This design was run with a modified .lib file in place of the original IHP SG13G2 PDK's. Gate delays, capacitances and power were changed (see the excerpt below), so these are not the results of the original IHP SG13G2. The PDK's .lef, .gds and wire RC files are unchanged.

`src/rtl/axi4_burst_master.sv`:
```
// rtl/axi4_burst_master.sv - single-outstanding AXI4 INCR burst master (optional macro BOUNDARY_CHECK_EN: 4KB-crossing commands complete with SLVERR and issue no AXI traffic)
module axi4_burst_master #(
    parameter int ADDR_W = 16,
    parameter int DATA_W = 32,
    parameter int LEN_W  = 8
) (
    input  logic              ACLK,
    input  logic              ARESET,
    // command
    input  logic              cmd_valid,
    output logic              cmd_ready,
    input  logic              cmd_write,
    input  logic [ADDR_W-1:0] cmd_addr,
    input  logic [LEN_W-1:0]  cmd_len,
    // write data stream in
    input  logic [DATA_W-1:0] wr_data,
    input  logic              wr_valid,
    output logic              wr_ready,
    // read data stream out
    output logic [DATA_W-1:0] rd_data,
    output logic              rd_valid,
    output logic              rd_last,
    input  logic              rd_ready,
    // completion
    output logic              done,
    output logic [1:0]        resp,
    output logic              len_err,
    // AXI4 write address
    output logic [ADDR_W-1:0] AWADDR,
    output logic [LEN_W-1:0]  AWLEN,
    output logic [2:0]        AWSIZE,
    output logic              AWVALID,
    input  logic              AWREADY,
    // AXI4 write data
    output logic [DATA_W-1:0] WDATA,
    output logic              WVALID,
    output logic              WLAST,
    input  logic              WREADY,
    // AXI4 write response
    input  logic [1:0]        BRESP,
    input  logic              BVALID,
    output logic              BREADY,
    // AXI4 read address
    output logic [ADDR_W-1:0] ARADDR,
    output logic [LEN_W-1:0]  ARLEN,
    output logic [2:0]        ARSIZE,
    output logic              ARVALID,
    input  logic              ARREADY,
    // AXI4 read data
    input  logic [DATA_W-1:0] RDATA,
    input  logic [1:0]        RRESP,
    input  logic              RVALID,
    input  logic              RLAST,
    output logic              RREADY
);

    localparam logic [2:0] S_IDLE = 3'd0;
    localparam logic [2:0] S_AW   = 3'd1;
    localparam logic [2:0] S_W    = 3'd2;
    localparam logic [2:0] S_B    = 3'd3;
    localparam logic [2:0] S_AR   = 3'd4;
    localparam logic [2:0] S_R    = 3'd5;
    localparam logic [2:0] S_DONE = 3'd6;

    localparam int         BYTES_LOG = $clog2(DATA_W / 8);
    localparam logic [2:0] AXSIZE    = 3'(BYTES_LOG);

    logic [2:0]        state;
    logic [ADDR_W-1:0] addr_q;
    logic [LEN_W-1:0]  len_q;
    logic [LEN_W-1:0]  beat;
    logic [1:0]        racc;
    logic              over_q;

    logic              w_fire;
    logic              r_fire;
    logic              beat_at_len;
    logic [1:0]        rresp_max;

    assign w_fire      = WVALID & WREADY;
    assign r_fire      = RVALID & RREADY;
    assign beat_at_len = (beat == len_q);
    // worst response seen so far in the read burst, including the current beat
    assign rresp_max   = (RRESP > racc) ? RRESP : racc;

`ifdef BOUNDARY_CHECK_EN
    localparam int SPAN_W = 13 + LEN_W + BYTES_LOG;
    logic [SPAN_W-1:0] span_end;
    logic              crosses_4k;
    assign span_end   = SPAN_W'(cmd_addr[11:0]) + ((SPAN_W'(cmd_len) + SPAN_W'(1)) << BYTES_LOG);
    assign crosses_4k = (span_end > SPAN_W'(4096));
`endif

    // address/length are held in registers so they stay stable while xVALID waits
    assign AWADDR  = addr_q;
    assign AWLEN   = len_q;
    assign AWSIZE  = AXSIZE;
    assign AWVALID = (state == S_AW);
    assign ARADDR  = addr_q;
    assign ARLEN   = len_q;
    assign ARSIZE  = AXSIZE;
    assign ARVALID = (state == S_AR);

    // write beats pass straight through; gated by state so no W leaks before AW
    assign WDATA    = wr_data;
    assign WVALID   = (state == S_W) & wr_valid;
    assign WLAST    = (state == S_W) & beat_at_len;
    assign wr_ready = (state == S_W) & WREADY;
    assign BREADY   = (state == S_B);

    assign rd_data  = RDATA;
    assign rd_valid = (state == S_R) & RVALID;
    assign rd_last  = (state == S_R) & RLAST;
    assign RREADY   = (state == S_R) & rd_ready;

    assign cmd_ready = (state == S_IDLE);
    assign done      = (state == S_DONE);

    // burst sequencing, beat counting and completion status capture
    always_ff @(posedge ACLK) begin
        if (ARESET) begin
            state   <= S_IDLE;
            addr_q  <= '0;
            len_q   <= '0;
            beat    <= '0;
            racc    <= 2'b00;
            over_q  <= 1'b0;
            resp    <= 2'b00;
            len_err <= 1'b0;
        end else begin
            case (state)
                S_IDLE: begin
                    if (cmd_valid) begin
                        addr_q <= cmd_addr;
                        len_q  <= cmd_len;
                        beat   <= '0;
                        racc   <= 2'b00;
                        over_q <= 1'b0;
`ifdef BOUNDARY_CHECK_EN
                        if (crosses_4k) begin
                            state   <= S_DONE;
                            resp    <= 2'b10;
                            len_err <= 1'b0;
                        end else begin
                            state <= cmd_write ? S_AW : S_AR;
                        end
`else
                        state <= cmd_write ? S_AW : S_AR;
`endif
                    end
                end
                S_AW: begin
                    if (AWREADY) state <= S_W;
                end
                S_W: begin
                    if (w_fire) begin
                        if (beat_at_len) state <= S_B;
                        else             beat  <= beat + LEN_W'(1);
                    end
                end
                S_B: begin
                    if (BVALID) begin
                        resp    <= BRESP;
                        len_err <= 1'b0;
                        state   <= S_DONE;
                    end
                end
                S_AR: begin
                    if (ARREADY) state <= S_R;
                end
                S_R: begin
                    if (r_fire) begin
                        racc <= rresp_max;
                        if (RLAST) begin
                            resp    <= rresp_max;
                            len_err <= over_q | ~beat_at_len;
                            state   <= S_DONE;
                        end else begin
                            // slave overran the requested length: keep draining, remember it
                            if (beat_at_len) over_q <= 1'b1;
                            if (beat != '1)  beat   <= beat + LEN_W'(1);
                        end
                    end
                end
                S_DONE: begin
                    state <= S_IDLE;
                end
                default: begin
                    state <= S_IDLE;
                end
            endcase
        end
    end

endmodule
```
`config.mk`:
```
export PLATFORM = ihp-sg13g2
export DESIGN_NAME = axi4_burst_master
export DESIGN_NICKNAME = d
export VERILOG_FILES = /design/src/rtl/axi4_burst_master.sv
export SDC_FILE = /design/constraint.sdc
export NUM_CORES = 1
export LEC_CHECK = 0
export BUFFER_PORTS_ARGS = -buffer_cell sg13g2_buf_2
export CAP_MARGIN = 5
export CELL_PAD_IN_SITES_DETAIL_PLACEMENT = 0
export CELL_PAD_IN_SITES_GLOBAL_PLACEMENT = 2
export CORE_MARGIN = 22
export CORE_UTILIZATION = 22
export DETAILED_ROUTE_END_ITERATION = 8
export GPL_ROUTABILITY_DRIVEN = 0
export LIB_FILES = /design/modified/sg13g2_stdcell_typ_1p20V_25C.lib
export PLACE_DENSITY = 0.92
export SYNTH_ARGS = -nofsm -noshare
export SYNTH_HDL_FRONTEND = slang
export SYNTH_SLANG_ARGS = --single-unit
```
`constraint.sdc`:
```
create_clock -name ACLK -period 1.38 [get_ports ACLK]
set_clock_uncertainty 0.15 [all_clocks]
set_input_delay 0 -clock ACLK [delete_from_list [all_inputs] [get_ports ACLK]]
set_output_delay 0 -clock ACLK [all_outputs]
set_load 0.01 [all_outputs]
```
`ihp-sg13g2_excerpts/config.mk`:
```
# Some lines of ihp-sg13g2/config.mk
# The design's config.mk overrides what is set with ?=.
export DONT_USE_CELLS += \
sg13g2_lgcp_1 \
sg13g2_sighold \
sg13g2_slgcp_1 \
sg13g2_dfrbp_2
export CORE_MARGIN ?= 17.5
export PLACE_DENSITY ?= 0.65
export MIN_ROUTING_LAYER    ?= Metal2
export MAX_ROUTING_LAYER    ?= Metal5
```
`ihp-sg13g2_excerpts/tech.lef`:
```
# Some lines of ihp-sg13g2/lef/sg13g2_tech.lef
LAYER Metal2
  TYPE ROUTING ;
  DIRECTION VERTICAL ;
  PITCH 0.48 ;
  WIDTH 0.20 ;
END Metal2
LAYER Metal3
  TYPE ROUTING ;
  DIRECTION HORIZONTAL ;
  PITCH 0.42 ;
  WIDTH 0.20 ;
END Metal3
LAYER Metal4
  TYPE ROUTING ;
  DIRECTION VERTICAL ;
  PITCH 0.48 ;
  WIDTH 0.20 ;
END Metal4
LAYER Metal5
  TYPE ROUTING ;
  DIRECTION HORIZONTAL ;
  PITCH 0.42 ;
  WIDTH 0.20 ;
END Metal5
# Some lines of ihp-sg13g2/lef/sg13g2_stdcell.lef
SITE CoreSite
  CLASS CORE ;
  SIZE 0.48 BY 3.78 ;
END CoreSite
```
`ihp-sg13g2_excerpts/setRC.tcl`:
```
# Some lines of ihp-sg13g2/setRC.tcl
# Resistance in kohm and capacitance in pF, per um of wire. Final timing uses extracted values instead.
set_layer_rc -layer Metal2 -resistance 2.53519E-03 -capacitance 1.69121E-04
set_layer_rc -layer Metal3 -resistance 1.54329E-03 -capacitance 1.82832E-04
set_layer_rc -layer Metal4 -resistance 6.31424E-04 -capacitance 1.66454E-04
set_layer_rc -layer Metal5 -resistance 6.84051E-04 -capacitance 8.57431E-05
set_wire_rc -signal -resistance 2.07259E-03 -capacitance 1.73072E-04
set_wire_rc -clock -resistance 2.48603E-03 -capacitance 1.44812E-04
```
`ihp-sg13g2_excerpts/modified/cells.lib`:
```
/* Modified .lib (not the original IHP SG13G2 values) */
/* Excerpt of the modified library that the flow read. Cells: for some kinds of gate, the type with
   the most instances after synthesis of run 1. It also covers part of the worst setup path after
   layout of run 1. Delay tables are given for some arcs of that path, cut to the rows and columns
   near its slews and loads. Where several tables fit an arc's edges, the slowest sets its delay;
   tables that set no delay on this path are left out. The other tables are samples, cut to their
   first index points. Everything else is left out. */
/* /design/modified/sg13g2_stdcell_typ_1p20V_25C.lib (modified) */
library (sg13g2_stdcell_typ_1p20V_25C) {
  delay_model : table_lookup;
  capacitive_load_unit (1,pf);
  leakage_power_unit : "1pW";
  time_unit : "1ns";
  voltage_unit : "1V";
  nom_voltage : 1.2;
  power_lut_template (POWER_7x7ds1) {
    variable_1 : input_transition_time;
    variable_2 : total_output_net_capacitance;
  }
  lu_table_template (TIMING_DELAY_7x7ds1) {
    variable_1 : input_net_transition;
    variable_2 : total_output_net_capacitance;
  }
  power_lut_template (passive_POWER_7x1ds1) {
    variable_1 : input_transition_time;
  }
  cell (sg13g2_a21oi_1) {
    area : 9.072;
    cell_leakage_power : 242.691;
    pin (Y) {
      direction : "output";
      function : "!((A1*A2)+B1)";
    }
    pin (A1) {
      direction : "input";
      capacitance : 0.00343587;
      rise_capacitance : 0.00340395;
      fall_capacitance : 0.00346779;
    }
    pin (A2) {
      direction : "input";
      capacitance : 0.00347642;
      rise_capacitance : 0.00352923;
      fall_capacitance : 0.0034236;
    }
    pin (B1) {
      direction : "input";
      capacitance : 0.00328125;
      rise_capacitance : 0.00336163;
      fall_capacitance : 0.00320088;
    }
  }
  cell (sg13g2_a221oi_1) {
    area : 14.5152;
    pin (Y) {
      direction : "output";
      function : "!((A1*A2)+(B1*B2)+C1)";
      timing () {
        related_pin : "B1";
        timing_sense : negative_unate;
        timing_type : combinational;
        when : "(A1 * !A2 * B2 * !C1)";
        cell_fall (TIMING_DELAY_7x7ds1) {
          index_1 ("0.174, 0.3294, 0.6408");
          index_2 ("0.001, 0.0234, 0.039");
          values ( \
            "0.0651976, 0.147547, 0.193264", \
            "0.0839316, 0.187416, 0.240342", \
            "0.109903, 0.247298, 0.313888" \
          );
        }
      }
    }
    pin (A1) {
      direction : "input";
      capacitance : 0.00338187;
      rise_capacitance : 0.00335302;
      fall_capacitance : 0.00341071;
    }
    pin (A2) {
      direction : "input";
      capacitance : 0.00342282;
      rise_capacitance : 0.00347787;
      fall_capacitance : 0.00336778;
    }
    pin (B1) {
      direction : "input";
      capacitance : 0.00333396;
      rise_capacitance : 0.00332448;
      fall_capacitance : 0.00334345;
    }
    pin (B2) {
      direction : "input";
      capacitance : 0.00344347;
      rise_capacitance : 0.00351718;
      fall_capacitance : 0.00336977;
    }
    pin (C1) {
      direction : "input";
      capacitance : 0.00325573;
      rise_capacitance : 0.00334404;
      fall_capacitance : 0.00316741;
    }
  }
  cell (sg13g2_and2_1) {
    area : 9.072;
    cell_leakage_power : 176.141;
    pin (X) {
      direction : "output";
      function : "(A*B)";
      timing () {
        related_pin : "B";
        timing_sense : positive_unate;
        timing_type : combinational;
        cell_fall (TIMING_DELAY_7x7ds1) {
          index_1 ("0.0186, 0.0966, 0.174");
          index_2 ("0.001, 0.0234");
          values ( \
            "0.0651315, 0.125043", \
            "0.103208, 0.164318", \
            "0.128114, 0.190653" \
          );
        }
      }
    }
    pin (A) {
      direction : "input";
      capacitance : 0.00259341;
      rise_capacitance : 0.00259526;
      fall_capacitance : 0.00259155;
    }
    pin (B) {
      direction : "input";
      capacitance : 0.00258684;
      rise_capacitance : 0.00264129;
      fall_capacitance : 0.00253239;
    }
  }
  cell (sg13g2_buf_1) {
    area : 7.2576;
    cell_leakage_power : 199.674;
    pin (X) {
      direction : "output";
      function : "A";
      timing () {
        related_pin : "A";
        timing_sense : positive_unate;
        timing_type : combinational;
        cell_rise (TIMING_DELAY_7x7ds1) {
          index_1 ("0.0186, 0.0966");
          index_2 ("0.0234, 0.039, 0.0648, 0.108");
          values ( \
            "0.0749548, 0.103279, 0.150032, 0.22813", \
            "0.0969982, 0.125369, 0.172048, 0.250266" \
          );
        }
        cell_fall (TIMING_DELAY_7x7ds1) {
          index_1 ("0.0186, 0.0966, 0.174");
          index_2 ("0.0234, 0.039");
          values ( \
            "0.0701292, 0.0928031", \
            "0.0923884, 0.115105", \
            "0.106252, 0.129039" \
          );
        }
      }
      internal_power () {
        related_pin : "A";
        rise_power (POWER_7x7ds1) {
          index_1 ("0.0186, 0.0966, 0.174");
          index_2 ("0.001, 0.0234");
          values ( \
            "0.00445725, 0.00477705", \
            "0.00424558, 0.00450771", \
            "0.00427521, 0.0044675" \
          );
        }
      }
    }
    pin (A) {
      direction : "input";
      capacitance : 0.00215022;
      rise_capacitance : 0.00217809;
      fall_capacitance : 0.00212235;
    }
  }
  cell (sg13g2_dfrbpq_1) {
    area : 48.9888;
    cell_leakage_power : 995.506;
    pin (Q) {
      direction : "output";
      function : "IQ";
      timing () {
        related_pin : "CLK";
        timing_sense : non_unate;
        timing_type : rising_edge;
        cell_rise (TIMING_DELAY_7x7ds1) {
          index_1 ("0.0186, 0.0966");
          index_2 ("0.001, 0.0234");
          values ( \
            "0.128176, 0.181676", \
            "0.158984, 0.212956" \
          );
        }
      }
    }
    pin (CLK) {
      direction : "input";
      capacitance : 0.00290816;
      rise_capacitance : 0.00311782;
      fall_capacitance : 0.00266357;
      internal_power () {
        rise_power (passive_POWER_7x1ds1) {
          index_1 ("0.0186, 0.0966");
          values ( \
            "0.0132562, 0.0127926" \
          );
        }
      }
    }
    pin (D) {
      direction : "input";
      capacitance : 0.0014906;
      rise_capacitance : 0.00148001;
      fall_capacitance : 0.00150121;
    }
    pin (RESET_B) {
      direction : "input";
      capacitance : 0.00534099;
      rise_capacitance : 0.00535142;
      fall_capacitance : 0.0053323;
    }
    ff (IQ,IQN) {
      clear : "RESET_B'";
      clocked_on : "CLK";
      next_state : "D";
    }
  }
  cell (sg13g2_inv_1) {
    area : 5.4432;
    cell_leakage_power : 91.3546;
    pin (Y) {
      direction : "output";
      function : "!(A)";
      timing () {
        related_pin : "A";
        timing_sense : negative_unate;
        timing_type : combinational;
        cell_rise (TIMING_DELAY_7x7ds1) {
          index_1 ("0.0186, 0.0966");
          index_2 ("0.001, 0.0234, 0.039");
          values ( \
            "0.0195365, 0.0806521, 0.12173", \
            "0.0378417, 0.12101, 0.163725" \
          );
        }
      }
    }
    pin (A) {
      direction : "input";
      capacitance : 0.00275275;
      rise_capacitance : 0.00280243;
      fall_capacitance : 0.00270308;
    }
  }
  cell (sg13g2_nand2_1) {
    area : 7.2576;
    cell_leakage_power : 113.744;
    pin (Y) {
      direction : "output";
      function : "!(A*B)";
      timing () {
        related_pin : "A";
        timing_sense : negative_unate;
        timing_type : combinational;
        cell_rise (TIMING_DELAY_7x7ds1) {
          index_1 ("0.0186, 0.0966");
          index_2 ("0.001, 0.0234");
          values ( \
            "0.0156754, 0.0599336", \
            "0.0301569, 0.089364" \
          );
        }
      }
      internal_power () {
        related_pin : "B";
        rise_power (POWER_7x7ds1) {
          index_1 ("0.0186, 0.0966, 0.174");
          index_2 ("0.001, 0.0234, 0.039");
          values ( \
            "0.00266623, 0.00286789, 0.00283415", \
            "0.00245771, 0.00268182, 0.00268893", \
            "0.00261673, 0.00259753, 0.00264826" \
          );
        }
      }
    }
    pin (A) {
      direction : "input";
      capacitance : 0.00291479;
      rise_capacitance : 0.00295692;
      fall_capacitance : 0.00287266;
    }
    pin (B) {
      direction : "input";
      capacitance : 0.0030079;
      rise_capacitance : 0.00312699;
      fall_capacitance : 0.0028888;
    }
  }
  cell (sg13g2_nor2_1) {
    area : 7.2576;
    pin (Y) {
      direction : "output";
      function : "!(A+B)";
      timing () {
        related_pin : "B";
        timing_sense : negative_unate;
        timing_type : combinational;
        cell_rise (TIMING_DELAY_7x7ds1) {
          index_1 ("0.0186, 0.0966");
          index_2 ("0.001, 0.0234, 0.039");
          values ( \
            "0.0241017, 0.114161, 0.175424", \
            "0.0396564, 0.138168, 0.199499" \
          );
        }
      }
    }
    pin (A) {
      direction : "input";
      capacitance : 0.00316231;
      rise_capacitance : 0.00313267;
      fall_capacitance : 0.00319195;
    }
    pin (B) {
      direction : "input";
      capacitance : 0.00303582;
      rise_capacitance : 0.00311248;
      fall_capacitance : 0.00295915;
    }
  }
  cell (sg13g2_nor3_1) {
    area : 9.072;
    cell_leakage_power : 184.463;
    pin (Y) {
      direction : "output";
      function : "!(A+B+C)";
    }
    pin (A) {
      direction : "input";
      capacitance : 0.00313142;
      rise_capacitance : 0.00308894;
      fall_capacitance : 0.00317389;
    }
    pin (B) {
      direction : "input";
      capacitance : 0.00314315;
      rise_capacitance : 0.00313316;
      fall_capacitance : 0.00315316;
    }
    pin (C) {
      direction : "input";
      capacitance : 0.00301471;
      rise_capacitance : 0.00309523;
      fall_capacitance : 0.00293419;
    }
  }
  cell (sg13g2_o21ai_1) {
    area : 9.072;
    cell_leakage_power : 181.095;
    pin (Y) {
      direction : "output";
      function : "!((A1+A2)*B1)";
      timing () {
        related_pin : "A1";
        timing_sense : negative_unate;
        timing_type : combinational;
        cell_rise (TIMING_DELAY_7x7ds1) {
          index_1 ("0.0186, 0.0966");
          index_2 ("0.001, 0.0234, 0.039");
          values ( \
            "0.0521364, 0.174429, 0.258168", \
            "0.0743717, 0.199705, 0.283664" \
          );
        }
      }
    }
    pin (A1) {
      direction : "input";
      capacitance : 0.0043493;
      rise_capacitance : 0.00446879;
      fall_capacitance : 0.00422981;
    }
    pin (A2) {
      direction : "input";
      capacitance : 0.00430937;
      rise_capacitance : 0.00455053;
      fall_capacitance : 0.00406822;
    }
    pin (B1) {
      direction : "input";
      capacitance : 0.00414042;
      rise_capacitance : 0.00425651;
      fall_capacitance : 0.00402434;
    }
  }
  cell (sg13g2_or3_1) {
    area : 12.7008;
    cell_leakage_power : 147.527;
    pin (X) {
      direction : "output";
      function : "(A+B+C)";
      timing () {
        related_pin : "A";
        timing_sense : positive_unate;
        timing_type : combinational;
        cell_rise (TIMING_DELAY_7x7ds1) {
          index_1 ("0.0186, 0.0966, 0.174");
          index_2 ("0.001, 0.0234, 0.039");
          values ( \
            "0.0684298, 0.140129, 0.186461", \
            "0.111769, 0.183886, 0.230176", \
            "0.141233, 0.214508, 0.260758" \
          );
        }
      }
    }
    pin (A) {
      direction : "input";
      capacitance : 0.00326873;
      rise_capacitance : 0.00328206;
      fall_capacitance : 0.00325541;
    }
    pin (B) {
      direction : "input";
      capacitance : 0.00318481;
      rise_capacitance : 0.00323112;
      fall_capacitance : 0.00313851;
    }
    pin (C) {
      direction : "input";
      capacitance : 0.00302788;
      rise_capacitance : 0.00314923;
      fall_capacitance : 0.00290654;
    }
  }
  cell (sg13g2_tiehi) {
    area : 7.2576;
    cell_leakage_power : 112.068;
    pin (L_HI) {
      direction : "output";
      function : "1";
    }
  }
  cell (sg13g2_xor2_1) {
    area : 14.5152;
    cell_leakage_power : 275.377;
    pin (X) {
      direction : "output";
      function : "(A^B)";
      timing () {
        related_pin : "A";
        timing_sense : non_unate;
        timing_type : combinational;
        cell_rise (TIMING_DELAY_7x7ds1) {
          index_1 ("0.0186, 0.0966, 0.174");
          index_2 ("0.001, 0.0234");
          values ( \
            "0.0616625, 0.2002", \
            "0.0917066, 0.234955", \
            "0.110093, 0.264212" \
          );
        }
      }
    }
    pin (A) {
      direction : "input";
      capacitance : 0.00614744;
      rise_capacitance : 0.00622061;
      fall_capacitance : 0.00607426;
    }
    pin (B) {
      direction : "input";
      capacitance : 0.0054951;
      rise_capacitance : 0.00558194;
      fall_capacitance : 0.00540826;
    }
  }
}
```
The following results are with the modified .lib, not the original.
After elaboration in Yosys (flattened, before gate mapping)
Index checks and enable logic that the tools add are counted.
W data, S select, Z words.
Storage, ports and cells
  word-level logic and storage cells: 84
  output and inout bits: 132
  bits of input ports: 104
  register bits: 41
Cells by class
  muxes and demuxes: 34
  $add $sub $neg: 1
  bitwise gates (word level): 10
  $lt $le $gt $ge: 1
  eq/ne operators: 20
  reduce and logical (&&, ||, !) cells: 10
Operators by type and width (number)
  $mux W8: 6
  $mux W3: 9
  $pmux W8 S3: 1
  $ne A2 B2 Y1 const B: 9
  $pmux W3 S6: 1
  $mux W2: 6
  $eq A3 B3 Y1 const B: 3
  $add A8 B1 Y8 const B: 1
  $and A1 B1 Y1: 8
  $eq A8 B8 Y1: 1
  $ne A8 B8 Y1 const B: 1
  $pmux W2 S2: 2
  $reduce_and A8 Y1: 1
  $mux W1: 7
  $reduce_and A7 Y1: 1
  $eq A3 B2 Y1 const B: 2
  $ne A2 B1 Y1 const B: 3
  $reduce_and A5 Y1: 1
  $pmux W1 S2: 2
  $reduce_and A4 Y1: 1
  $reduce_bool A2 Y1: 2
  $eq A3 B1 Y1 const B: 1
  $logic_not A3 Y1: 1
  $reduce_and A3 Y1: 1
  other kinds (5): 5

Logic depth before layout (Yosys ltp)
Gate-level depths: netlist of run 1.
  depth after elaboration: 6
  depth in mapped cells: 8
  mapped depth without buffers: 6

Worst setup path after synthesis of run 1
Ideal clock, no wire load.
  path kind: reg-to-reg
  start: reg beat[0]
  end: reg beat[1]
  cell stages (with the launch flop): 8
  clock period less this slack: 1.101 ns
  setup time: 0.098 ns
  path slack: 0.279 ns
  data required time: 1.132 ns
  buffers on the path: 1
  arrival: 0.853 ns
  cell sequence: dfrbpq_1 -> and3_2 -> and4_1 -> nand4_1 -> nand3_1 -> buf_2 -> o21ai_1 -> a21oi_1
On the way
  word-level cells in the longest chain between the ends: 5
  elaborated cells on any way between the ends: 12
  classes of those cells: 1 x add/sub; 4 x eq/ne; 6 x mux; 1 x reduce/logical
Ends and longest elaborated chain
  start: declaration: line 71  | logic [LEN_W-1:0] beat;
  start signal: assignment: line 158  | else beat <= beat + LEN_W'(1);
  start signal: assignment: line 181  | if (beat != '1) beat <= beat + LEN_W'(1);
  $add A8 B1 Y8: line 158, 181
  $mux W8: line 181
  $mux W8: line 174  | if (RLAST) begin
  $mux W8: line 172  | if (r_fire) begin
  $pmux W8 S3: line 131  | case (state)
Several ways; a longest one is shown, not always the timed one. The select of a mux whose other input is x is not followed.
A chain may end at the register's enable or synchronous reset.

Worst setup path in the final report of run 1
  start: reg state[1]
  end: reg state[2]
On the way
  word-level cells in the longest chain between the ends: 5
  elaborated cells on any way between the ends: 20
  classes of those cells: 13 x eq/ne; 1 x mux; 4 x bitwise; 2 x reduce/logical
Ends and longest elaborated chain
  start: declaration: line 68  | logic [2:0] state;
  start signal: assignment: line 148  | state <= cmd_write ? S_AW : S_AR;
  $eq A3 B2 Y1 or $eq A3 B3 Y1 (tied branches): line 106, 131, 114
  $and A1 B1 Y1, on equally long branches: line 106, 114
  $and A1 B1 Y1, on equally long branches: line 80, 81
  $ne A2 B2 Y1 (no source line)
  $reduce_and A8 Y1 (no source line)
Several ways; a longest one is shown, not always the timed one.

The excerpt's cells in the synthesized netlist of run 1
Cells by type
  buf_1: number 106, total area 769.3 µm²
  nand2_1: number 64, total area 464.5 µm²
  a21oi_1: number 45, total area 408.2 µm²
  dfrbpq_1: number 41, total area 2008.5 µm²
  and2_1: number 20, total area 181.4 µm²
  o21ai_1: number 11, total area 99.8 µm²
  nor3_1: number 9, total area 81.6 µm²
  nor2_1: number 9, total area 65.3 µm²
  xor2_1: number 8, total area 116.1 µm²
  inv_1: number 8, total area 43.5 µm²
  or3_1: number 5, total area 63.5 µm²
  a221oi_1: number 4, total area 58.1 µm²
  tiehi: number 1, total area 7.3 µm²
  types not in the excerpt (18): number 39, total area 413.6 µm²
  all cells: number 370, total area 4780.9 µm²

Worst setup path after layout of run 1, arc by arc
Extracted parasitics: loads include the wires, and delays are computed at the effective capacitance, not at the whole load.
Launch
  path kind: reg-to-reg
  clock arrival at the launching flip-flop: 0.1041 ns
Arc by arc
  dfrbpq_1: timing arc CLK->Q, edge in and out rise->rise, input wire delay 0.0000 ns, slew at the input 0.0176 ns, fanout 2, output load 0.0063 pF, arc delay 0.1403 ns, output arrival 0.2445 ns
  buf_1: timing arc A->X, edge in and out rise->rise, input wire delay 0.0000 ns, slew at the input 0.0296 ns, fanout 8, output load 0.0454 pF, arc delay 0.1178 ns, output arrival 0.3623 ns
  nor2b_1: timing arc A->Y, edge in and out rise->fall, input wire delay 0.0004 ns, slew at the input 0.1234 ns, fanout 3, output load 0.0129 pF, arc delay 0.0625 ns, output arrival 0.4252 ns
  and2_1: timing arc B->X, edge in and out fall->fall, input wire delay 0.0002 ns, slew at the input 0.0453 ns, fanout 3, output load 0.0124 pF, arc delay 0.1089 ns, output arrival 0.5343 ns
  buf_1: timing arc A->X, edge in and out fall->fall, input wire delay 0.0002 ns, slew at the input 0.0511 ns, fanout 5, output load 0.0278 pF, arc delay 0.0856 ns, output arrival 0.6201 ns
  a221oi_1: timing arc B1->Y, edge in and out fall->rise, input wire delay 0.0002 ns, slew at the input 0.0598 ns, fanout 4, output load 0.0181 pF, arc delay 0.1768 ns, output arrival 0.7971 ns
  a221oi_1: timing arc B1->Y, edge in and out rise->fall, input wire delay 0.0002 ns, slew at the input 0.1890 ns, fanout 1, output load 0.0032 pF, arc delay 0.0753 ns, output arrival 0.8726 ns
  dlygate4sd3_1: timing arc A->X, edge in and out fall->fall, input wire delay 0.0000 ns, slew at the input 0.0592 ns, fanout 1, output load 0.0044 pF, arc delay 0.2557 ns, output arrival 1.1282 ns
  nor2_1: timing arc B->Y, edge in and out fall->rise, input wire delay 0.0000 ns, slew at the input 0.0266 ns, fanout 1, output load 0.0037 pF, arc delay 0.0365 ns, output arrival 1.1648 ns
At the end point
  arrival: 1.1648 ns
  data required time: 1.2381 ns
  path slack: 0.0734 ns

The following results are with the modified .lib, not the original.
==> metrics, run 1 <==
Die H 191.4 um; total gr overflow 0; vias in the first global route 2,957; # setup viols final 0; Reg area 2009 sq um; Arr. time, crit path 1.16 ns; maxcap violations 0; grt Metal4 use 0.3439%; Layout area overhead 55.75%; final net count 655; maximum vdd drop 8.404 mV; CTS tree done; synth warn 1; max incr delay on CP 0.26 ns; initial detailed-routing violation count 119; Worst Tran Pin Value 0.2371 ns; Max clock buf depth 2; setup repair after global routing missed its margin no; Worst setup SP type register; RR Startpoint state[1]$_SDFFE_PP0P_; post-synthesis sequential area ratio 42.01%; Core Region 21,100 sq um; Clock Sinks 41; via/cell ratio 5.011; vias 2,786; CP Capture Type register; Setup TNS 0 ns; DRC viols 0; Max Slew Vio Count 0; classification of the worst setup path reg -> reg; drt pass-1 iters 4; Routed Wire Length 17.14 mm; post-DP HPWL 10.40 mm; Syn Std Cell Area 4781 sq um; fin area 7446 sq um; CP Cell Sequence buf_1 > nor2b_1 > and2_1 > buf_1 > a221oi_1 > a221oi_1 > dlygate4sd3_1 > nor2_1; most used cells in the layout excluding fill and tap cells dlygate4sd3_1, buf_2, nand2_1, a21oi_1, tiehi; Tcrit/Tclk final 94.68%; Hold Crit Start wr_valid; first-pass GRT wire length 23.98 mm; diode count 0; Post-DP Area 5407 sq um; Starting Density 22.66%; pins over their fanout limit 0; Mapped Cells 370; PwrDens 634.9 nW/um^2; commonest non-fill, non-tap cell in the layout dlygate4sd3_1; P_leak 1741 nW; R2R Path End state[2]$_SDFFE_PP0P_; Final Hold Vio Count 0; highest clock rate 0.7653 GHz; Die W 191.4 um; Slew HR 90.54%; CTS Root Cell buf_8; CP Data Required Time 1.24 ns; GRT Total Usage 6.080%; Metal3 GRT Util 10.09%; # rows 38; end of the worst hold path WVALID; Metal3 wire len 8.164 mm; routed wl Metal4 409 um; FF-to-FF setup slack 0.07 ns; Buf/Inv on CP 3; top_reg_cell synth dfrbpq_1; die area 36,640 sq um; Period minus WS final 1.307 ns; CTS Buf Count 9; GRT busiest layer Metal2; Crit-path slowest cell dlygate4sd3_1; #FFs+latches synth 41; DRT antenna net count 0; family with the most delay on the worst path buffers and inverters; Clock transition at path regs 0.02 ns; PortBufs 101; Fill cells 1,363; Hold Crit Class in -> out; drt wl/cell 30.83 um; Multi-input gate area 1880 sq um; Synth cell types 31; Hold Path Depth 3; GR Util Metal2 14.41%; tap cell count 0; r2r worst-path depth 8; H-tree levels 3; largest net degree at the start of global routing 9; largest fanout on the critical path 8; initial antenna violation count 0; status complete, no violations; share of cells above drive strength 1 21.04%; Final Power 4.728 mW; wl on Metal2 8.568 mm; latest clock arrival within the worst-skew pair 0.10 ns; Post-Syn Area per Cell 12.92 sq um; I/O pin cnt 236
-- power by group --
part / internal, mW / switching, mW
Sequential: 2.25 / 0.114
Combinational: 0.755 / 0.892
Clock: 0.390 / 0.330
-- worst register-to-register path, stage delays in order (launching register included) --
cell and delay [ns]:
dfrbpq_1 0.14, buf_1 0.12, nor2b_1 0.06, and2_1 0.11, buf_1 0.09, a221oi_1 0.18, a221oi_1 0.08, dlygate4sd3_1 0.26
nor2_1 0.04
-- synth_stat cells, types with 2 or more instances --
cell type	number	area [sq um]
a21oi_1	45	408.2
a221oi_1	4	58.06
a22oi_1	2	21.70
and2_1	20	181.4
buf_1	106	769.3
buf_2	2	18.14
dfrbpq_1	41	2009
inv_1	8	43.55
nand2_1	64	464.5
nand2b_1	6	54.43
nand3_1	4	36.29
nand4_1	3	32.66
nor2_1	9	65.32
nor2b_1	7	63.50
nor3_1	9	81.65
nor4_1	2	21.77
o21ai_1	11	99.79
or2_1	3	27.22
or3_1	5	63.50
xor2_1	8	116.1
-- stage by stage --
stage / setup slack (ns) / instances / utilization [%] / hold slack (ns)
after floorplan: 0.2791 / 415 / - / -0.1065
after global placement: 0.1884 / 430 / 25.63 / -0.1500
after detailed placement: 0.1494 / 430 / 25.63 / -0.1500
after CTS: 0.02158 / 548 / 34.71 / -0.08771
after global routing: 0.002112 / 556 / 35.29 / 0.02260
final: 0.07335 / 556 / 35.29 / 0.01035
-- cell families after synthesis --
kind of cell | after synthesis | synth area share (%)
buf+inv | 119 | 18.41
other cells | 2 | 0.3036
flops | 41 | 42.01
xor+xnor | 8 | 2.429
compound gates | 63 | 12.56
simple gates | 137 | 24.29
-- state kept, by name (all words and copies together), names as in the netlist --
| register | flops |
|---|---|
| len_err | 1 |
| over_q | 1 |
| ARADDR | 16 |
| resp | 2 |
| ARLEN | 8 |
| beat | 8 |
| state | 3 |
| racc | 2 |
-- per-layer routing --
metal   vias to the layer above  part of all wire, %
Metal5                        -                    0
Metal2                     1257                   50
Metal1                     1467                    -
Metal3                       62                   48
Metal4                        0                  2.4
-- final cells by class --
| class | count | area share [%] |
|---|---|---|
| Tie cell | 47 | 4.581 |
| Multi-Input combinational cell | 208 | 25.24 |
| Clock inverter | 7 | 0.5117 |
| Inverter | 9 | 0.7310 |
| Clock buffer | 9 | 2.851 |
| Timing Repair Buffer | 235 | 39.11 |
| Sequential cell | 41 | 26.97 |
-- how the worst max path moves through the flow --
stage / depth (start not counted) / endpoint / start / slack (ns)
5_1_grt: 8 / state[2]$_SDFFE_PP0P_ / state[1]$_SDFFE_PP0P_ / 0.002
6_report: 8 / state[2]$_SDFFE_PP0P_ / state[1]$_SDFFE_PP0P_ / 0.07
2_1_floorplan: 7 / beat[1]$_SDFFE_PP0P_ / beat[0]$_SDFFE_PP0P_ / 0.28
4_1_cts: 8 / ARADDR[14]$_SDFFE_PP0P_ / state[0]$_SDFFE_PP0P_ / 0.02
3_3_place_gp: 6 / beat[1]$_SDFFE_PP0P_ / beat[0]$_SDFFE_PP0P_ / 0.19
3_5_place_dp: 6 / beat[3]$_SDFFE_PP0P_ / beat[0]$_SDFFE_PP0P_ / 0.15
-- repair_timing --
item	CTS	global route
gates resized for setup	0	1
endpoints found under the setup margin	0	11
hold buffers	102	7
setup buffers	0	1
hold endpoints to repair	98	9
Note: power is estimated with default switching activity, not from simulation.
==> run 2, diff against run 1 <==
--- a/config.mk
+++ b/config.mk
@@ -11,6 +11,7 @@
 export CELL_PAD_IN_SITES_GLOBAL_PLACEMENT = 2
 export CORE_MARGIN = 22
 export CORE_UTILIZATION = 22
+export CTS_BUF_LIST = sg13g2_buf_16
 export DETAILED_ROUTE_END_ITERATION = 8
 export GPL_ROUTABILITY_DRIVEN = 0
 export LIB_FILES = /design/modified/sg13g2_stdcell_typ_1p20V_25C.lib
The following results are with the modified .lib, not the original.
==> metrics, run 2 (synthesis results as in run 1) <==
Starting Density 22.66%; RR Startpoint state[1]$_SDFFE_PP0P_; DRT antenna net count 0; Internal 3.748 mW; Die W 191.4 um; R2R Path End state[2]$_SDFFE_PP0P_; largest net degree at the start of global routing 9; total gr overflow 0; FF-to-FF setup slack 0.1 ns; maxcap violations 0; diode count 0; CTS Buf Count 9; max incr delay on CP 0.24 ns; post-DP HPWL 10.40 mm; I/O pin cnt 236; die area 36,640 sq um; # setup viols final 0; Comb pwr share 31.7%; Tcrit/Tclk final 92.88%; Setup crit start state[1]$_SDFFE_PP0P_; Crit-path slowest cell dlygate4sd3_1; Hold Crit Class in -> reg; pre-CTS WS 0.1494 ns; CP Data Required Time 1.23 ns; Psw 1.399 mW; share of cells above drive strength 1 21.08%; initial detailed-routing violation count 112; commonest non-fill, non-tap cell in the layout dlygate4sd3_1; Buf/Inv on CP 3; PortBufs 101; latest clock arrival within the worst-skew pair 0.10 ns; maximum vdd drop 6.836 mV; setup repair after global routing missed its margin no; P_leak 1733 nW; Core Region 21,100 sq um; crit path to state[2]$_SDFFE_PP0P_; vias in the first global route 2,964; Arr. time, crit path 1.13 ns; Clock Sinks 41; CTS Root Cell buf_16; Worst Tran Pin Value 0.2292 ns; CP Cell Sequence buf_1 > nor2b_1 > and2_1 > buf_1 > a221oi_1 > a221oi_1 > nor2_1 > dlygate4sd3_1; failing checks negative hold slack; Max Slew Vio Count 0; vias 2,774; Clock transition at path regs 0.01 ns; r2r worst-path depth 8; tap cell count 0; Worst setup SP type register; Setup TNS 0 ns; most used cells in the layout excluding fill and tap cells dlygate4sd3_1, buf_2, nand2_1, a21oi_1, tiehi; post-route setup slack 0.09828 ns; drt pass-1 iters 4; hold_ws -0.01383 ns; final net count 654; critical path depth 8; family with the most delay on the worst path buffers and inverters; Die H 191.4 um; status finished, violations left; max reg flops 16; pins over their fanout limit 0; classification of the worst setup path reg -> reg; Slew HR 90.86%; drt wl/cell 30.84 um; PwrDens 675.1 nW/um^2; Sw Ratio 27.17%; highest clock rate 0.7802 GHz; Max clock buf depth 2; Routed Wire Length 17.12 mm; sequential power share 45.9%; first-pass GRT wire length 24.05 mm; CTS tree done; Final Hold Vio Count 1; via/cell ratio 4.998; CP Capture Type register; H-tree levels 3; DRC viols 0; GRT Total Usage 6.110%; largest fanout on the critical path 8; Period minus WS final 1.282 ns; initial antenna violation count 0; Clk pwr share 22.4%; Layout area overhead 59.51%; # rows 38
-- run 2: changes by cell type in the layout (fill, tap and decap cells not counted) --
cell           delta
buf_8             -9
buf_16            +9
dlygate4sd3_1     -1
-- run 2: routing by layer --
layer	track usage (%)	wire [um]
Metal5	0	0
Metal4	0.3439	548
Metal3	10.11	8186
Metal2	14.52	8382
-- run 2: power by group through the flow --
| stage | clock network [mW] | registers [mW] | logic [mW] |
|---|---|---|---|
| after detailed placement | 0 | 2.37 | 1.40 |
| final | 1.15 | 2.36 | 1.63 |
| after floorplan | 0 | 2.36 | 0.957 |
| after CTS | 1.19 | 2.36 | 1.62 |
| after global routing | 1.23 | 2.38 | 1.81 |
| after global placement | 0 | 2.36 | 1.39 |
-- run 2: metrics by stage --
step                total power, mW  utilization, %  area (sq um)  hold slack (ns)  std cells
detailed placement            3.770           25.63          5407          -0.1500        430
global route                  5.419           36.15          7626      -0.00004050        555
CTS                           5.174           35.64          7519         -0.08409        548
global placement              3.751           25.63          5407          -0.1500        430
floorplan                     3.317               -          5108          -0.1065        415
finish                        5.149           36.15          7626         -0.01383        555
-- run 2: worst min-delay path by stage --
stage	from	endpoint	slack (ns)	depth (start not counted)
2_1_floorplan	wr_data[0]	WDATA[0]	-0.11	1
3_3_place_gp	wr_data[0]	WDATA[0]	-0.15	0
3_5_place_dp	wr_data[0]	WDATA[0]	-0.15	0
4_1_cts	BVALID	state[2]$_SDFFE_PP0P_	-0.08	3
5_1_grt	RRESP[0]	racc[0]$_SDFFE_PP0P_	-0.00004	5
6_report	RRESP[0]	racc[0]$_SDFFE_PP0P_	-0.01	5
-- run 2: cell type report --
class	instances	area, sq um
clock buffers	9	408.2
clock inverters	7	38.10
fillers	1342	13470
inverters	9	54.43
multi-input cells	208	1880
flip-flops and latches	41	2009
tie cells	47	341.1
repair buffers	234	2896
-- run 2: what timing repair did --
action,CTS,global route
resized for setup,0,1
endpoints found under the setup margin,0,11
hold endpoints to repair,98,9
hold buffers,102,6
setup buffers,0,1
-- run 2: worst register-to-register path: cells and delay by family, from the launching register on --
| kind | cells | stage delay (ns) |
|---|---|---|
| buf+inv | 3 | 0.44 |
| simple gates | 3 | 0.25 |
| flops | 1 | 0.13 |
| compound gates | 2 | 0.21 |
==> run 3, diff against run 2 <==
--- a/config.mk
+++ b/config.mk
@@ -5,6 +5,7 @@
 export SDC_FILE = /design/constraint.sdc
 export NUM_CORES = 1
 export LEC_CHECK = 0
+export ABC_AREA = 1
 export BUFFER_PORTS_ARGS = -buffer_cell sg13g2_buf_2
 export CAP_MARGIN = 5
 export CELL_PAD_IN_SITES_DETAIL_PLACEMENT = 0
@@ -15,7 +16,7 @@
 export DETAILED_ROUTE_END_ITERATION = 8
 export GPL_ROUTABILITY_DRIVEN = 0
 export LIB_FILES = /design/modified/sg13g2_stdcell_typ_1p20V_25C.lib
-export PLACE_DENSITY = 0.92
+export PLACE_DENSITY = 0.93
 export SYNTH_ARGS = -nofsm -noshare
 export SYNTH_HDL_FRONTEND = slang
 export SYNTH_SLANG_ARGS = --single-unit
The following results are with the modified .lib, not the original.
==> metrics, run 3 <==
PortBufs 101; Final Power 5.888 mW; Arr. time, crit path 1.15 ns; drt pass-1 iters 4; top_reg_cell synth dfrbpq_1; count leader, synth buf_1; Period minus WS final 1.296 ns; H-tree levels 3; Mapped Cells 412; post-cts sizing count 0; diode count 0; vias 2,802; latest clock arrival within the worst-skew pair 0.10 ns; setup repair after global routing missed its margin no; synth warn 1; Setup TNS 0 ns; GRT Total Usage 5.485%; largest fanout on the critical path 7; R2R Path End state[1]$_SDFFE_PP0P_; RR Startpoint state[0]$_SDFFE_PP0P_; Hold Crit Class in -> reg; CTS Root Cell buf_16; DRC viols 0; via/cell ratio 4.741; CP Capture Type register; # rows 39; Hold Path Depth 4; Die H 193.9 um; drt wl/cell 27.66 um; tap cell count 0; largest area contributor in the netlist dfrbpq_1; Layout area overhead 54.86%; Hold Crit Start cmd_valid; post-route setup slack 0.08353 ns; max reg flops 16; fin area 7657 sq um; Post-DP Area 5545 sq um; largest net degree at the start of global routing 9; Post-Syn Area per Cell 12.00 sq um; Syn Std Cell Area 4944 sq um; top cells by area, synth dfrbpq_1, buf_1, nand2_1; initial antenna violation count 0; Tcrit/Tclk final 93.95%; maximum vdd drop 10.53 mV; Clock transition at path regs 0.01 ns; Synth cell types 24; maxcap violations 0; post-synthesis sequential area ratio 40.62%; total gr overflow 0; highest clock rate 0.7713 GHz; Worst setup SP type register; Final Hold Vio Count 0; Core Region 22,080 sq um; r2r worst-path depth 10; initial detailed-routing violation count 94; post-DP HPWL 9.762 mm; pre-CTS WS 0.2422 ns; Synth top area share 40.62%; Synth top cells by count buf_1, nand2_1, inv_1, dfrbpq_1, a21oi_1; Max Slew Vio Count 0; Cells after DPL 473; Starting Density 22.39%; FF-to-FF setup slack 0.08 ns; CTS tree done; CP Data Required Time 1.23 ns; vias in the first global route 3,000; final cell count without fillers 591; die area 37,600 sq um; #FFs+latches synth 41; Worst Tran Pin Value 0.2385 ns; most used cells in the layout excluding fill and tap cells dlygate4sd3_1, buf_2, nand2_1, inv_1, tiehi; CTS Buf Count 9; classification of the worst setup path reg -> reg; end of the worst hold path ARLEN[4]$_SDFFE_PP0P_; Slew HR 90.49%; share of cells above drive strength 1 22.17%; first-pass GRT wire length 22.74 mm; P_leak 1835 nW; Die W 193.9 um; DRT antenna net count 0; status complete, no violations; # setup viols final 0; Routed Wire Length 16.35 mm; pins over their fanout limit 0; PwrDens 768.9 nW/um^2; I/O pin cnt 236; Clock Sinks 41; final net count 690; Max clock buf depth 2
## run 3: kinds of logic (layout without fill, tap and decap cells)
| family | after synthesis | in the layout | synth area share (%) |
|---|---|---|---|
| AO/OA/AOI/OAI | 70 | 70 | 12.84 |
| flip-flops | 41 | 41 | 40.62 |
| buffers and inverters | 151 | 285 | 21.25 |
| other | 2 | 47 | 0.2936 |
| AND/OR/NAND/NOR | 148 | 148 | 24.99 |
## run 3: repair_timing
action / 4_1_cts / 5_1_grt
hold buffers: 101 / 1
setup buffers: 0 / 0
endpoints found under the hold margin: 100 / 1
## run 3: where the power goes
group,total (mW),switching [mW],internal (mW)
clock,1.16,0.400,0.755
combinational,2.08,1.18,0.900
sequential,2.65,0.182,2.47
total,5.89,1.76,4.12
## run 3: layout make-up
class / instances / area, sq um
timing repair buffer: 222 / 2722
multi-input combinational: 218 / 1871
clock buffer: 9 / 408.2
tie: 47 / 341.1
fill: 1455 / 14420
clock inverter: 7 / 38.10
sequential: 41 / 2009
inverter: 47 / 268.5
## run 3: per-stage QoR
step	hold slack [ns]	util, %
final	0.009775	34.68
after global routing	0.03069	34.68
after CTS	-0.01209	34.61
after detailed placement	-0.1500	25.12
after global placement	-0.1500	25.12
after floorplan	-0.1101	-
## run 3: how the worst max path moves through the flow
stage | startpoint | to | slack [ns] | cells past startpoint
floorplan | state[0]$_SDFFE_PP0P_ | beat[0]$_SDFFE_PP0P_ | 0.44 | 11
global placement | state[2]$_SDFFE_PP0P_ | beat[0]$_SDFFE_PP0P_ | 0.26 | 6
detailed placement | state[2]$_SDFFE_PP0P_ | beat[0]$_SDFFE_PP0P_ | 0.24 | 6
CTS | state[0]$_SDFFE_PP0P_ | state[1]$_SDFFE_PP0P_ | 0.09 | 10
global route | state[0]$_SDFFE_PP0P_ | state[1]$_SDFFE_PP0P_ | 0.003 | 10
finish | state[0]$_SDFFE_PP0P_ | state[1]$_SDFFE_PP0P_ | 0.08 | 10
## run 3: critical path: stages, from the launching register on
cell and delay, ns:
dfrbpq_1 0.21, inv_4 0.05, nor2_2 0.04, nand2_2 0.07, buf_1 0.10, o21ai_1 0.15
nor2_1 0.07, nand2_1 0.05, nand2_1 0.04, a21oi_1 0.04, dlygate4sd3_1 0.23
## run 3: per-layer routing
metal,global-route usage [%],up-vias,wire (um)
Metal1,-,1543,-
Metal4,0,0,107
Metal2,14.03,1235,8600
Metal5,0,-,0
Metal3,8.537,24,7641
